==> src/rtl/wbuf_if.sv <==
// Store-side, drain-side and line-conflict signals of the write buffer.
// The master side is the data cache / arbiter; wbuf attaches on the slave side.
interface wbuf_if #(
  parameter int CMEM_OFFS_LEN = 6,
  parameter int CMEM_BLK_LEN  = 64 - CMEM_OFFS_LEN
);
  logic [63:0]             s_addr;
  logic [63:0]             s_wdata;
  logic [1:0]              s_len;
  logic                    s_wr;
  logic                    s_ready;
  logic [63:0]             b_addr_w;
  logic [63:0]             b_wdata_w;
  logic [1:0]              b_len_w;
  logic                    b_wr_w;
  logic                    w_ack;
  logic [CMEM_BLK_LEN-1:0] r_addr;
  logic                    r_conflict;
  logic                    w_empty;

  // Handshake: a store transfers on a rising edge where s_wr && s_ready;
  // the head entry retires on a rising edge where b_wr_w && w_ack.
  modport master (
    output s_addr, s_wdata, s_len, s_wr, w_ack, r_addr,
    input  s_ready, b_addr_w, b_wdata_w, b_len_w, b_wr_w, r_conflict, w_empty
  );

  modport slave (
    input  s_addr, s_wdata, s_len, s_wr, w_ack, r_addr,
    output s_ready, b_addr_w, b_wdata_w, b_len_w, b_wr_w, r_conflict, w_empty
  );
endinterface

==> src/rtl/wbuf.sv <==
// Store write buffer: DEPTH-entry circular FIFO between data cache and write arbiter.
// Optional store coalescing into the youngest entry is enabled by defining WBUF_COALESCE_EN.
module wbuf #(
  parameter int  DEPTH         = 4,
  parameter int  CMEM_OFFS_LEN = 6,
  localparam int PTR_W         = $clog2(DEPTH),
  localparam int CNT_W         = $clog2(DEPTH + 1)
) (
  input  logic             clk,
  input  logic             rst,
  wbuf_if.slave            bus,
  output logic [CNT_W-1:0] dbg_count_o
);

  logic [63:0]      addr_q [DEPTH];
  logic [63:0]      data_q [DEPTH];
  logic [1:0]       len_q  [DEPTH];
  logic [PTR_W-1:0] rd_ptr_q, rd_ptr_d;
  logic [PTR_W-1:0] wr_ptr_q, wr_ptr_d;
  logic [CNT_W-1:0] count_q, count_d;
  logic             full, empty, match, push, pop, conflict;
  logic [PTR_W-1:0] off;

`ifdef WBUF_COALESCE_EN
  logic [PTR_W-1:0] young;
  assign young = wr_ptr_q - PTR_W'(1);
  // Only merge when the youngest entry is not the head, so the in-flight write stays stable.
  assign match = (count_q >= CNT_W'(2)) && (addr_q[young] == bus.s_addr) &&
                 (len_q[young] == bus.s_len);
`else
  assign match = 1'b0;
`endif

  assign full  = (count_q == CNT_W'(DEPTH));
  assign empty = (count_q == '0);
  assign push  = bus.s_wr && bus.s_ready && !match;
  assign pop   = bus.w_ack && !empty;

  always_comb begin
    rd_ptr_d = rd_ptr_q;
    wr_ptr_d = wr_ptr_q;
    count_d  = count_q;
    if (pop)  rd_ptr_d = rd_ptr_q + PTR_W'(1);
    if (push) wr_ptr_d = wr_ptr_q + PTR_W'(1);
    case ({push, pop})
      2'b10:   count_d = count_q + CNT_W'(1);
      2'b01:   count_d = count_q - CNT_W'(1);
      default: count_d = count_q;
    endcase
  end

  always_ff @(posedge clk) begin
    if (rst) begin
      rd_ptr_q <= '0;
      wr_ptr_q <= '0;
      count_q  <= '0;
    end else begin
      rd_ptr_q <= rd_ptr_d;
      wr_ptr_q <= wr_ptr_d;
      count_q  <= count_d;
    end
  end

  // Payload is never reset; validity is carried solely by count_q.
  always_ff @(posedge clk) begin
    if (push) begin
      addr_q[wr_ptr_q] <= bus.s_addr;
      data_q[wr_ptr_q] <= bus.s_wdata;
      len_q[wr_ptr_q]  <= bus.s_len;
    end
`ifdef WBUF_COALESCE_EN
    else if (bus.s_wr && match) begin
      data_q[young] <= bus.s_wdata;
    end
`endif
  end

  always_comb begin
    off      = '0;
    conflict = bus.s_wr && (bus.s_addr[63:CMEM_OFFS_LEN] == bus.r_addr);
    for (int i = 0; i < DEPTH; i++) begin
      off = PTR_W'(i) - rd_ptr_q;
      if (({1'b0, off} < count_q) && (addr_q[i][63:CMEM_OFFS_LEN] == bus.r_addr))
        conflict = 1'b1;
    end
  end

  assign bus.s_ready    = !full || match;
  assign bus.b_wr_w     = !empty;
  assign bus.b_addr_w   = addr_q[rd_ptr_q];
  assign bus.b_wdata_w  = data_q[rd_ptr_q];
  assign bus.b_len_w    = len_q[rd_ptr_q];
  assign bus.r_conflict = conflict;
  assign bus.w_empty    = empty;
  assign dbg_count_o    = count_q;

endmodule

==> src/flat_wrapper.sv <==
// flat-port wrapper written by rule: the top's interface ports become plain ports
module wbuf_flat 
#(
  parameter int  DEPTH         = 4,
  parameter int  CMEM_OFFS_LEN = 6,
  localparam int PTR_W         = $clog2(DEPTH),
  localparam int CNT_W         = $clog2(DEPTH + 1)
)
  (clk, rst, dbg_count_o, bus_s_addr, bus_s_wdata, bus_s_len, bus_s_wr, bus_w_ack, bus_r_addr, bus_s_ready, bus_b_addr_w, bus_b_wdata_w, bus_b_len_w, bus_b_wr_w, bus_r_conflict, bus_w_empty);
  wbuf_if #(.CMEM_OFFS_LEN(CMEM_OFFS_LEN)) bus_i ();
  input  logic clk;
  input  logic rst;
  output logic [CNT_W-1:0] dbg_count_o;
  input wire logic [$bits(bus_i.s_addr)-1:0] bus_s_addr;
  input wire logic [$bits(bus_i.s_wdata)-1:0] bus_s_wdata;
  input wire logic [$bits(bus_i.s_len)-1:0] bus_s_len;
  input wire logic [$bits(bus_i.s_wr)-1:0] bus_s_wr;
  input wire logic [$bits(bus_i.w_ack)-1:0] bus_w_ack;
  input wire logic [$bits(bus_i.r_addr)-1:0] bus_r_addr;
  output wire logic [$bits(bus_i.s_ready)-1:0] bus_s_ready;
  output wire logic [$bits(bus_i.b_addr_w)-1:0] bus_b_addr_w;
  output wire logic [$bits(bus_i.b_wdata_w)-1:0] bus_b_wdata_w;
  output wire logic [$bits(bus_i.b_len_w)-1:0] bus_b_len_w;
  output wire logic [$bits(bus_i.b_wr_w)-1:0] bus_b_wr_w;
  output wire logic [$bits(bus_i.r_conflict)-1:0] bus_r_conflict;
  output wire logic [$bits(bus_i.w_empty)-1:0] bus_w_empty;
  assign bus_i.s_addr = bus_s_addr;
  assign bus_i.s_wdata = bus_s_wdata;
  assign bus_i.s_len = bus_s_len;
  assign bus_i.s_wr = bus_s_wr;
  assign bus_i.w_ack = bus_w_ack;
  assign bus_i.r_addr = bus_r_addr;
  assign bus_s_ready = bus_i.s_ready;
  assign bus_b_addr_w = bus_i.b_addr_w;
  assign bus_b_wdata_w = bus_i.b_wdata_w;
  assign bus_b_len_w = bus_i.b_len_w;
  assign bus_b_wr_w = bus_i.b_wr_w;
  assign bus_r_conflict = bus_i.r_conflict;
  assign bus_w_empty = bus_i.w_empty;
  wbuf #(.DEPTH(DEPTH), .CMEM_OFFS_LEN(CMEM_OFFS_LEN)) u_core (.clk(clk), .rst(rst), .bus(bus_i), .dbg_count_o(dbg_count_o));
endmodule
==> config.mk <==
export PLATFORM = ihp-sg13g2
export DESIGN_NAME = wbuf_flat
export DESIGN_NICKNAME = d
export VERILOG_FILES = /design/src/rtl/wbuf_if.sv /design/src/rtl/wbuf.sv /design/src/flat_wrapper.sv
export SDC_FILE = /design/constraint.sdc
export NUM_CORES = 1
export LEC_CHECK = 0
export BUFFER_PORTS_ARGS = -buffer_cell sg13g2_buf_1
export CAP_MARGIN = 20
export CORE_UTILIZATION = 45
export CTS_BUF_LIST = sg13g2_buf_4 sg13g2_buf_8 sg13g2_buf_16
export DETAILED_ROUTE_END_ITERATION = 10
export PLACE_DENSITY = 0.65
export REMOVE_ABC_BUFFERS = 1
export SLEW_MARGIN = 20
export SYNTH_ARGS = -nofsm -noshare
export SYNTH_HDL_FRONTEND = slang
export SYNTH_SLANG_ARGS = --single-unit
==> constraint.sdc <==
create_clock -name clk -period 1.1 [get_ports clk]
set_input_delay 0.165 -clock clk [delete_from_list [all_inputs] [get_ports clk]]
set_output_delay 0.165 -clock clk [all_outputs]
set_load 0.1 [all_outputs]
After elaboration in Yosys (flattened, before gate mapping)
Memory sizes are Yosys's and may differ from the RTL's. A register that Yosys moved wholly into a read port is not among the register bits.
Cells that the tools add are included.
{ "classes": {"add_sub_neg": 8, "magnitude_cmp": 4, "n_eq_ne": 8, "n_mux": 13, "reduce_logical": 11} }
{ "ops": {"columns": ["op", "n"], "rows": [
  ["$eq A58 B58 Y1", 5],
  ["$lt A2 B3 Y1", 4],
  ["$mux W2", 6],
  ["$logic_and A1 B1 Y1", 7],
  ["$mux W1", 6],
  ["$pmux W3 S2", 1],
  ["$add A2 B1 Y2 const B", 2],
  ["$sub A1 B2 Y2 const A", 2],
  ["$sub A2 B2 Y2 const A", 2],
  ["$add A3 B1 Y3 const B", 1],
  ["$eq A3 B3 Y1 const B", 1],
  ["$logic_not A3 Y1", 1],
  ["$sub A3 B1 Y3 const B", 1],
  ["$eq A2 B1 Y1 const B", 1],
  ["$eq A2 B2 Y1 const B", 1],
  ["$logic_not A1 Y1", 2],
  ["$reduce_bool A2 Y1", 1]
]} }
{ "word_totals": {"register_bits": 7, "ramBits": 520, "input_bits": 192, "out_inout_bits": 137, "word_cells": 50, "mem_count": 3} }
{ "memory_table": {"columns": ["name", "depth", "width", "rd", "rd_ports_with_merged_regs", "write_ports", "line_no", "text"], "rows": [
  ["u_core.addr_q", 4, 64, 5, 1, 1, "wbuf.sv:15", "logic [63:0] addr_q [DEPTH];"],
  ["u_core.data_q", 4, 64, 1, 1, 1, "wbuf.sv:16", "logic [63:0] data_q [DEPTH];"],
  ["u_core.len_q", 4, 2, 1, 1, 1, "wbuf.sv:17", "logic [1:0] len_q [DEPTH];"]
]} }

Logic depth before layout (Yosys ltp)
Gate-level depths: netlist of run 1.
{ "logic_depth": {"word_depth": 7, "mapped_depth": 11, "depth_no_buf": 6} }

Least setup slack after synthesis of run 1
OpenSTA, ideal clock, no wires.
{ "synth_timing": {"kind": "reg-to-output", "start": "register u_core.count_q[2], in the netlist u_core.dbg_count_o[2]", "end": "output bus_r_conflict", "arrival_time_ns": 2.347, "required_ns": 0.935, "path_slack_ns": -1.412, "path_stages_with_launch": 8, "n_path_buf": 1, "path_cell_list": "dfrbpq_1 buf_4 nor3_2 nor3_1 nand4_1 nor4_1 a22oi_1 nand4_1"} }
{ "synth_via": {"elab_chain_cells": 6, "elab_cells_between_ends": 12, "classes_between": "order compare (4); mux (4); reduce/logical (4)"} }
{ "synth_lines": {"columns": ["item", "line_no", "text"], "rows": [
  ["from (decl)", "wbuf.sv:20", "logic [CNT_W-1:0] count_q, count_d;"],
  ["from (signal assigned)", "wbuf.sv:60", "count_q <= count_d;"],
  ["$lt A2 B3 Y1", "wbuf.sv:83", "if (({1'b0, off} < count_q) && (addr_q[i][63:CMEM_OFFS_LEN] == bus.r_addr))"],
  ["$logic_and A1 B1 Y1", "wbuf.sv:83", null],
  ["$mux W1 (3 in series)", "wbuf.sv:83", null],
  ["$mux W1 (*)", "wbuf.sv:83", null],
  ["to (decl)", "flat_wrapper.sv:25", "output wire logic [$bits(bus_i.r_conflict)-1:0] bus_r_conflict;"]
]} }
Every way passes the cells marked *; elsewhere a longest branch is shown, timed or not.

==> flow_summary.ini, run 1 <==
[worst_setup_path]
required_ns = 0.94
critPathLaunchType = flop
worstSetupEndpointType = primary output
arrival_ns = 1.71
reg2reg_from = u_core.dbg_count_o[1]$_SDFFE_PP0P_
cp_max_fo = 2
critPathKind = reg2out
r2r_cells = 11
reg2reg_to = u_core.addr_q[3][36]$_DFFE_PP_
reg2reg_slack_ns = -0.36

[route]
antenna_left = 0
dr_total_vias = 19800
wl_metal3_um = 57000
routed.top_layer = Metal5
detail_route.vias_per_cell = 5.75
wl_per_cell_um = 36.0
first_pass_iters = 7
wl_metal2_um = 63000
drt_iter0_drc = 1071
metal4_length_um = 3730
drcViolationCount = 0
routed_wl_um = 124000

[job]
cap_violations = 0

[cts]
cts_max_path_buffers = 3
cts_tree = built
cts_root_buf = buf_16
clock_sinks = 529
cts_buffers = 84
insertion_delay_ns = 0.37
clkTransAtPathRegs_ns = 0.02
cts_max_level = 4

[timing]
fin_skew_ns = 0.0375
slew_violations = 0
hold_ws_ns = 0.0275
setup_slack_ns = -0.774
fin_crit_ns = 1.87
max_clock_freq_mhz = 534
drv_fanout = 1
rsz0062_at_grt = yes
hold_violations = 0
slew_headroom = 0.861
setup-violations-final = 656
tightestPinTransition_ns = 0.348
layout_worst_path_cycle_share = 1.70

[floorplan]
die_w_um = 367
die_h_um = 367
taps = 0
std_cell_rows = 87
initial_core_util = 0.455
core_region_area_um2 = 109000
die_area_um2 = 135000
ios = 329

[placed_design]
pre_cts_ws_ns = -0.733
dpl_cell_area_um2 = 62400
routabilityCongestion = 0.601
placed_cells = 3229
port_buffers = 328
place_hpwl_um = 98800

[finish]
postLayoutCoreUtil = 0.661
num_antenna_cells = 0
layout-drive-gt1-share = 0.169
postLayoutCellArea_um2 = 72100
area.growth.synth_to_final_pct = 45.3
final_cells = 3444
fin_nets = 3623

[synthesis]
synth_common_cells = dfrbpq_1, mux2_1, xor2_1
yosysTopAreaCell = dfrbpq_1
synth_cell_types = 33
syn_inst = 1926
syn_area_per_cell_um2 = 25.8
synth-main-ff-cell = dfrbpq_1
ys.warnings.count = 1
ys_ff_latch = 529
yosys.area.top_type_share = 0.522
yosysMostFrequentCell = dfrbpq_1
synth_area_leaders = dfrbpq_1, mux2_1, mux4_1
ys_seq_area_frac = 0.522
syn_area_um2 = 49600

[pwr]
clkPwrFrac = 0.269
vdd_ir_drop_max_mv = 16.5
comb_power_share = 0.255
p_int_w = 0.0539
p_seq_frac = 0.476
switchingPower_w = 0.0174
power_per_cell_area_nw_per_um2 = 989
swShare = 0.244
p_leak_nw = 3080

[grt]
grt_pass1_vias = 21200
antenna_found_initial = 1
grt_use_total = 0.116
grt_pass1_wl_um = 174000
grt_max_degree = 17
grt_overflow = 0

[worst_hold_path]
hold_end = u_core.data_q[2][56]$_DFFE_PP_
holdPathStages = 2
hp-class = in2reg
min-delay-start = bus_s_wdata[56]

[outcome]
status = finished with violations
failed_checks = fanout limit, setup timing
-- critical path, cell delays in order (launching register included) --
cell and delay, ns:
dfrbpq_1 0.18, xor2_1 0.12, a221oi_1 0.22, nand4_1 0.25
nor4_2 0.16, nand3_1 0.11, nand4_1 0.15, buf_8 0.15
-- layer usage --
| layer | up-vias | global-route usage |
|---|---|---|
| Metal2 | 9232 | 0.273 |
| Metal4 | 36 | 0.00184 |
| Metal5 | - | 0.000435 |
| Metal1 | 10000 | - |
| Metal3 | 525 | 0.196 |
-- power by group through the flow --
stage	Sequential, W	Clock, W	Combinational [W]
floorplan	0.0338	0	0.0110
global placement	0.0340	0	0.0168
detailed placement	0.0341	0	0.0169
CTS	0.0340	0.0193	0.0175
global route	0.0343	0.0200	0.0190
finish	0.0340	0.0192	0.0182
-- logic make-up (layout without fill, tap and decap cells) --
logic type                Yosys count  in the layout  synth area share
buffers and inverters             279           1269            0.0739
other                               1            529          0.000146
DFF                               529            529             0.522
xor gates and xnor gates          253            253            0.0740
muxes                             633            633             0.284
and+or+nand+nor                   160            160            0.0318
AOI/OAI and AO/OA                  71             71            0.0144
-- how the worst max path moves through the flow --
stage / startpoint / endpoint / slack, ns / depth (start not counted)
global placement: bus_r_addr[2] / bus_r_conflict / -0.63 / 8
CTS: u_core.addr_q[3][52]$_DFFE_PP_ / bus_r_conflict / -0.78 / 8
floorplan: u_core.dbg_count_o[1]$_SDFFE_PP0P_ / u_core.addr_q[3][12]$_DFFE_PP_ / -4.86 / 5
global route: u_core.addr_q[0][61]$_DFFE_PP_ / bus_r_conflict / -1.06 / 6
finish: u_core.addr_q[3][25]$_DFFE_PP_ / bus_r_conflict / -0.77 / 7
detailed placement: u_core.dbg_count_o[1]$_SDFFE_PP0P_ / u_core.data_q[1][58]$_DFFE_PP_ / -0.73 / 10
-- cells in the final DEF (no fill, tap or decap), types with 2 or more instances in the layout --
master / count
nor4_1: 28
o21ai_1: 24
buf_1: 642
a21oi_1: 9
tiehi: 529
nor3_2: 2
buf_16: 240
nor3_1: 2
mux4_1: 130
nand2b_1: 8
mux2_1: 503
nand3_1: 11
buf_8: 201
nor2_1: 10
buf_2: 77
inv_1: 65
dfrbpq_2: 9
xor2_1: 157
nand2_2: 8
nor2_2: 3
dfrbpq_1: 520
a22oi_1: 33
xnor2_1: 96
buf_4: 15
a221oi_1: 2
nand4_1: 40
a21oi_2: 2
nand2_1: 20
nor4_2: 22
dlygate4sd3_1: 28
-- state kept, by name, indices dropped and copies added, names as in the netlist, named ones only --
register,count
u_core.rd_ptr_q,2
u_core.addr_q,256
u_core.wr_ptr_q,2
u_core.data_q,256
u_core.len_q,8
u_core.dbg_count_o,3
-- metrics by stage --
step	total power [W]	TNS [ns]
after floorplan	0.0448	-2418.59
after global placement	0.0507	-201.29
after detailed placement	0.0510	-227.95
after CTS	0.0707	-195.42
after global routing	0.0734	-230.47
final	0.0713	-186.18
-- cell type report --
class	instances	area (um2)
fillers	4686	37000
flip-flops and latches	529	25900
multi-input cells	1117	20300
clock inverters	1	5.44
repair buffers	1105	17200
clock buffers	98	4450
tie cells	529	3840
inverters	65	356
-- what timing repair did --
action	in CTS	in global routing
hold endpoints to repair	64	6
resized for setup	119	208
pin swaps	20	12
endpoints found under the setup margin	662	660
hold buffers	25	3
setup buffers	19	76
Power figures use the tool's default switching activity.
==> run 2, diff against run 1 <==
--- a/config.mk
+++ b/config.mk
@@ -5,12 +5,12 @@
 export SDC_FILE = /design/constraint.sdc
 export NUM_CORES = 1
 export LEC_CHECK = 0
-export BUFFER_PORTS_ARGS = -buffer_cell sg13g2_buf_1
+export BUFFER_PORTS_ARGS = -buffer_cell sg13g2_buf_4
 export CAP_MARGIN = 20
 export CORE_UTILIZATION = 45
 export CTS_BUF_LIST = sg13g2_buf_4 sg13g2_buf_8 sg13g2_buf_16
 export DETAILED_ROUTE_END_ITERATION = 10
-export PLACE_DENSITY = 0.65
+export PLACE_DENSITY = 0.62
 export REMOVE_ABC_BUFFERS = 1
 export SLEW_MARGIN = 20
 export SYNTH_ARGS = -nofsm -noshare
==> constraint.sdc (replaced) <==
create_clock -name clk -period 2.3 [get_ports clk]
set_input_delay 0.345 -clock clk [delete_from_list [all_inputs] [get_ports clk]]
set_output_delay 0.345 -clock clk [all_outputs]
set_load 0.1 [all_outputs]
==> run 2 against run 1 <==
The run ends with fanout limit unresolved. Hold slack better by 0.17 ns. Worst setup slack better by 0.86 ns. Clock-buffer cell count is the same. Die area unchanged. Cell count down 18%. Sequential share of layout area is 6.6 points higher. Highest routed layer unchanged.
==> flow_summary.ini, run 2 (synthesized netlist as in run 1, its figures left out) <==
[grt]
grt_pass1_vias = 19000
grt_max_degree = 17
grt_overflow = 0
grt_use_total = 0.111
grt_pass1_wl_um = 163000
antenna_found_initial = 0

[cts]
clkTransAtPathRegs_ns = 0.03
cts_root_buf = buf_16
holdBufCountCts = 0
cts_buffers = 84
cts_max_level = 4
cts_tree = built
clock_sinks = 529
insertion_delay_ns = 0.34
cts_max_path_buffers = 3

[finish]
n_fill_cell = 5516
reg_top3 = u_core.addr_q x256, u_core.data_q x256, u_core.len_q x8
layout_commonest_cell = tiehi
seq_area_um2 = 25900
multi_input_area_um2 = 20100
num_antenna_cells = 0
postLayoutCoreUtil = 0.558
final_cells = 2831
fin_nets = 3010
layout-drive-gt1-share = 0.181
final_cell_mix = tiehi, dfrbpq_1, mux2_1, buf_4, xor2_1
area.growth.synth_to_final_pct = 22.6

[pwr]
vdd_ir_drop_max_mv = 14.5
comb_power_share = 0.205
power_per_cell_area_nw_per_um2 = 529
switchingPower_w = 0.00783
p_leak_nw = 3490
p_total_w = 0.0322
clkPwrFrac = 0.285
p_int_w = 0.0244
swShare = 0.243
p_seq_frac = 0.511

[timing]
hold_violations = 0
tightestPinTransition_ns = 0.580
layout_worst_path_cycle_share = 0.961
max_clock_freq_mhz = 453
fin_crit_ns = 2.21
drv_fanout = 1
hold_ws_ns = 0.198
setup-violations-final = 0
fin_skew_ns = 0.00890
slew_violations = 0
rsz0062_at_grt = no
slew_headroom = 0.769

[route]
wl_per_cell_um = 41.0
drt_iter0_drc = 792
dr_total_vias = 17100
detail_route.vias_per_cell = 6.04
drcViolationCount = 0
routed_wl_um = 116000
first_pass_iters = 4
metal4_length_um = 2960
wl_metal2_um = 57500
wl_metal3_um = 55600
antenna_left = 0

[floorplan]
taps = 0
initial_core_util = 0.455
die_w_um = 367
std_cell_rows = 87
die_area_um2 = 135000
ios = 329
core_region_area_um2 = 109000
die_h_um = 367

[placed_design]
routabilityCongestion = 0.593
placed_cells = 2732
place_hpwl_um = 93500
port_buffers = 328

[worst_setup_path]
required_ns = 1.96
critPathLaunchType = flop
cp_max_fo = 3
worstSetupEndpointType = primary output
critPathKind = reg2out
arrival_ns = 1.86
reg2reg_slack_ns = 0.28

[job]
cap_violations = 0

[worst_hold_path]
hp-class = in2reg

[outcome]
status = finished with violations
failed_checks = fanout limit
==> run 2: cell count changes in the layout (fill, tap and decap cells not counted), sizes merged <==
cell,change
buf,-585
dlygate4sd3,-28
==> run 2: metrics by stage <==
stage | worst slack (ns) | TNS [ns] | area (um2)
floorplan | -3.66 | -1652.80 | 50200
global placement | 0.185 | 0 | 56400
detailed placement | 0.232 | 0 | 56400
CTS | 0.0266 | 0 | 60800
global route | 0.00524 | 0 | 60900
finish | 0.0905 | 0 | 60900
==> run 2: power by group through the flow <==
stage	Combinational [W]	Clock [W]	Sequential, W
final	0.00659	0.00917	0.0164
after global routing	0.00694	0.00958	0.0166
after CTS	0.00661	0.00924	0.0164
after detailed placement	0.00657	0	0.0165
after global placement	0.00654	0	0.0165
after floorplan	0.00526	0	0.0162
==> run 2: worst max-delay path, cell delays in order (launching register included) <==
cell and delay (ns):
dfrbpq_1 0.22, xor2_1 0.15, nor4_1 0.34, nand4_1 0.17, nor4_1 0.18, nand3_1 0.13, nand4_1 0.13, buf_4 0.20
==> run 2: what timing repair did <==
item | 4_1_cts | 5_1_grt
resized for setup | 0 | 5
setup endpoints to repair | 0 | 37
setup buffers | 0 | 0
==> run 2: routing by layer <==
metal / share of wire / GRT usage
Metal5: 0.00065 / 0
Metal3: 0.48 / 0.192
Metal2: 0.50 / 0.255
Metal4: 0.026 / 0.00113
==> run 2: cell type report <==
class / instances / share of cell area
timing repair buffer: 492 / 0.102
sequential: 529 / 0.426
tie: 529 / 0.0631
clock buffer: 98 / 0.0730
inverter: 65 / 0.00581
clock inverter: 1 / 0.0000894
multi-input combinational: 1117 / 0.330
==> run 2: path summary, 6_finish.rpt <==
path | from | end | depth (start not counted)
worst max-delay path | u_core.addr_q[0][28]$_DFFE_PP_ | bus_r_conflict | 7
worst min register to register | u_core.data_q[1][12]$_DFFE_PP_ | u_core.data_q[1][12]$_DFFE_PP_ | 1
worst max register to register | u_core.dbg_count_o[0]$_SDFFE_PP0P_ | u_core.data_q[3][20]$_DFFE_PP_ | 8
worst min-delay path | rst | u_core.dbg_count_o[1]$_SDFFE_PP0P_ | 2
==> run 3, diff against run 2 <==
--- a/config.mk
+++ b/config.mk
@@ -7,10 +7,10 @@
 export LEC_CHECK = 0
 export BUFFER_PORTS_ARGS = -buffer_cell sg13g2_buf_4
 export CAP_MARGIN = 20
-export CORE_UTILIZATION = 45
+export CORE_UTILIZATION = 60
 export CTS_BUF_LIST = sg13g2_buf_4 sg13g2_buf_8 sg13g2_buf_16
 export DETAILED_ROUTE_END_ITERATION = 10
-export PLACE_DENSITY = 0.62
+export PLACE_DENSITY = 0.81
 export REMOVE_ABC_BUFFERS = 1
 export SLEW_MARGIN = 20
 export SYNTH_ARGS = -nofsm -noshare
==> run 3 against run 2 <==
The run still ends with fanout limit unresolved. Highest routed layer unchanged. Total power is 0.33% lower. Largest cell class unchanged. Wire length is 5.4% lower. Critical path type unchanged. Final area hardly changed.
==> flow_summary.ini, run 3 (synthesized netlist as in run 1, its figures left out) <==
[placed_design]
pre_cts_ws_ns = 0.159
port_buffers = 328
dpl_cell_area_um2 = 56400
routabilityCongestion = 0.578
place_hpwl_um = 87800

[floorplan]
taps = 0
die_w_um = 323
die_h_um = 323
initial_core_util = 0.610
core_region_area_um2 = 81400
ios = 329
std_cell_rows = 75
die_area_um2 = 104000

[job]
cap_violations = 0

[worst_setup_path]
arrival_ns = 1.82
required_ns = 1.96
cp_max_fo = 3
critPathLaunchType = flop
critPathKind = reg2out
r2r_cells = 9
cp_top_family = simple AND/OR/NAND/NOR gates
path_cells = xor2_1 > nor4_1 > nand4_1 > nor4_1 > a22oi_1 > nand4_1 > buf_8
critPathBufInv = 1
worstSetupEndpointType = primary output
cp.depth = 7
cpPeakStageDelay_ns = 0.30
reg2reg_slack_ns = 0.25
cp_slowest_cell = nor4_1

[timing]
max_clock_freq_mhz = 461
setup-violations-final = 0
slew_violations = 0
hold_violations = 0
drv_fanout = 1
slew_headroom = 0.787
fin_skew_ns = 0.00991
setup_slack_ns = 0.130
rsz0062_at_grt = no
finalSetupTns_ns = 0
layout_worst_path_cycle_share = 0.943
hold_ws_ns = 0.197
fin_crit_ns = 2.17
tightestPinTransition_ns = 0.535

[finish]
final_cell_mix = dfrbpq_1, tiehi, mux2_1, buf_4, xor2_1
postLayoutCellArea_um2 = 60900
num_antenna_cells = 0
fin_nets = 3012
reg_top3 = u_core.addr_q x256, u_core.data_q x256, u_core.len_q x8
area.growth.synth_to_final_pct = 22.7
layout-drive-gt1-share = 0.171

[outcome]
failed_checks = fanout limit
status = finished with violations

[route]
drcViolationCount = 0
routed_wl_um = 110000
wl_metal3_um = 47800
detail_route.vias_per_cell = 6.33
wl_metal2_um = 56100
metal4_length_um = 5750
drt_iter0_drc = 1318
antenna_left = 0
dr_total_vias = 17900
first_pass_iters = 5
wl_per_cell_um = 38.8

[worst_hold_path]
hp-class = in2reg
holdPathStages = 2

[pwr]
power_per_cell_area_nw_per_um2 = 527
p_leak_nw = 1800
vdd_ir_drop_max_mv = 13.4
p_total_w = 0.0321

[grt]
antenna_found_initial = 0
grt_max_degree = 17
grt_pass1_vias = 19100
grt_overflow = 0
grt_use_total = 0.136
grt_pass1_wl_um = 158000

[cts]
clock_sinks = 529
cts_max_path_buffers = 3
cts_tree = built
insertion_delay_ns = 0.33
clkTransAtPathRegs_ns = 0.02
cts_root_buf = buf_16
cts_setup_buffers = 0
cts_max_level = 4
cts_buffers = 84
## run 3: final cells by class
cell class                 instances  area, um2
clock inverter                     1       5.44
multi-input combinational       1117      20100
sequential                       529      25900
clock buffer                      98       4450
timing repair buffer             494       6240
fill                            3118      20500
inverter                          65        354
tie                              529       3840
## run 3: routing by layer
| layer | vias to the layer above | track usage | part of all wire |
|---|---|---|---|
| Metal1 | 8723 | - | - |
| Metal3 | 619 | 0.215 | 0.44 |
| Metal5 | - | 0 | 0.0018 |
| Metal4 | 20 | 0.00933 | 0.052 |
| Metal2 | 8571 | 0.332 | 0.51 |
## run 3: final timing paths
| check | startpoint | endpoint |
|---|---|---|
| worst max register to register | u_core.dbg_count_o[0]$_SDFFE_PP0P_ | u_core.data_q[2][2]$_DFFE_PP_ |
| worst max-delay path | u_core.addr_q[2][49]$_DFFE_PP_ | bus_r_conflict |
| worst min-delay path | rst | u_core.wr_ptr_q[1]$_SDFFE_PP0P_ |
| worst min register to register | u_core.addr_q[3][34]$_DFFE_PP_ | u_core.addr_q[3][34]$_DFFE_PP_ |
## run 3: what timing repair did
| action | CTS | global route |
|---|---|---|
| endpoints found under the setup margin | 1 | 1 |
| gates resized for setup | 1 | 8 |
| pin swaps | 0 | 1 |
| hold buffers | 0 | 0 |
## run 3: stage by stage
step                      std cells  utilization
after floorplan                2240            -
after global placement         2734        0.693
after detailed placement       2734        0.693
after CTS                      2833        0.748
after global routing           2833        0.749
final                          2833        0.749
## run 3: power breakdown
group / switching, W / total (W) / internal (W)
Sequential: 0.00113 / 0.0165 / 0.0153
Combinational: 0.00368 / 0.00654 / 0.00286
Clock: 0.00292 / 0.00910 / 0.00618
Total: 0.00772 / 0.0321 / 0.0244
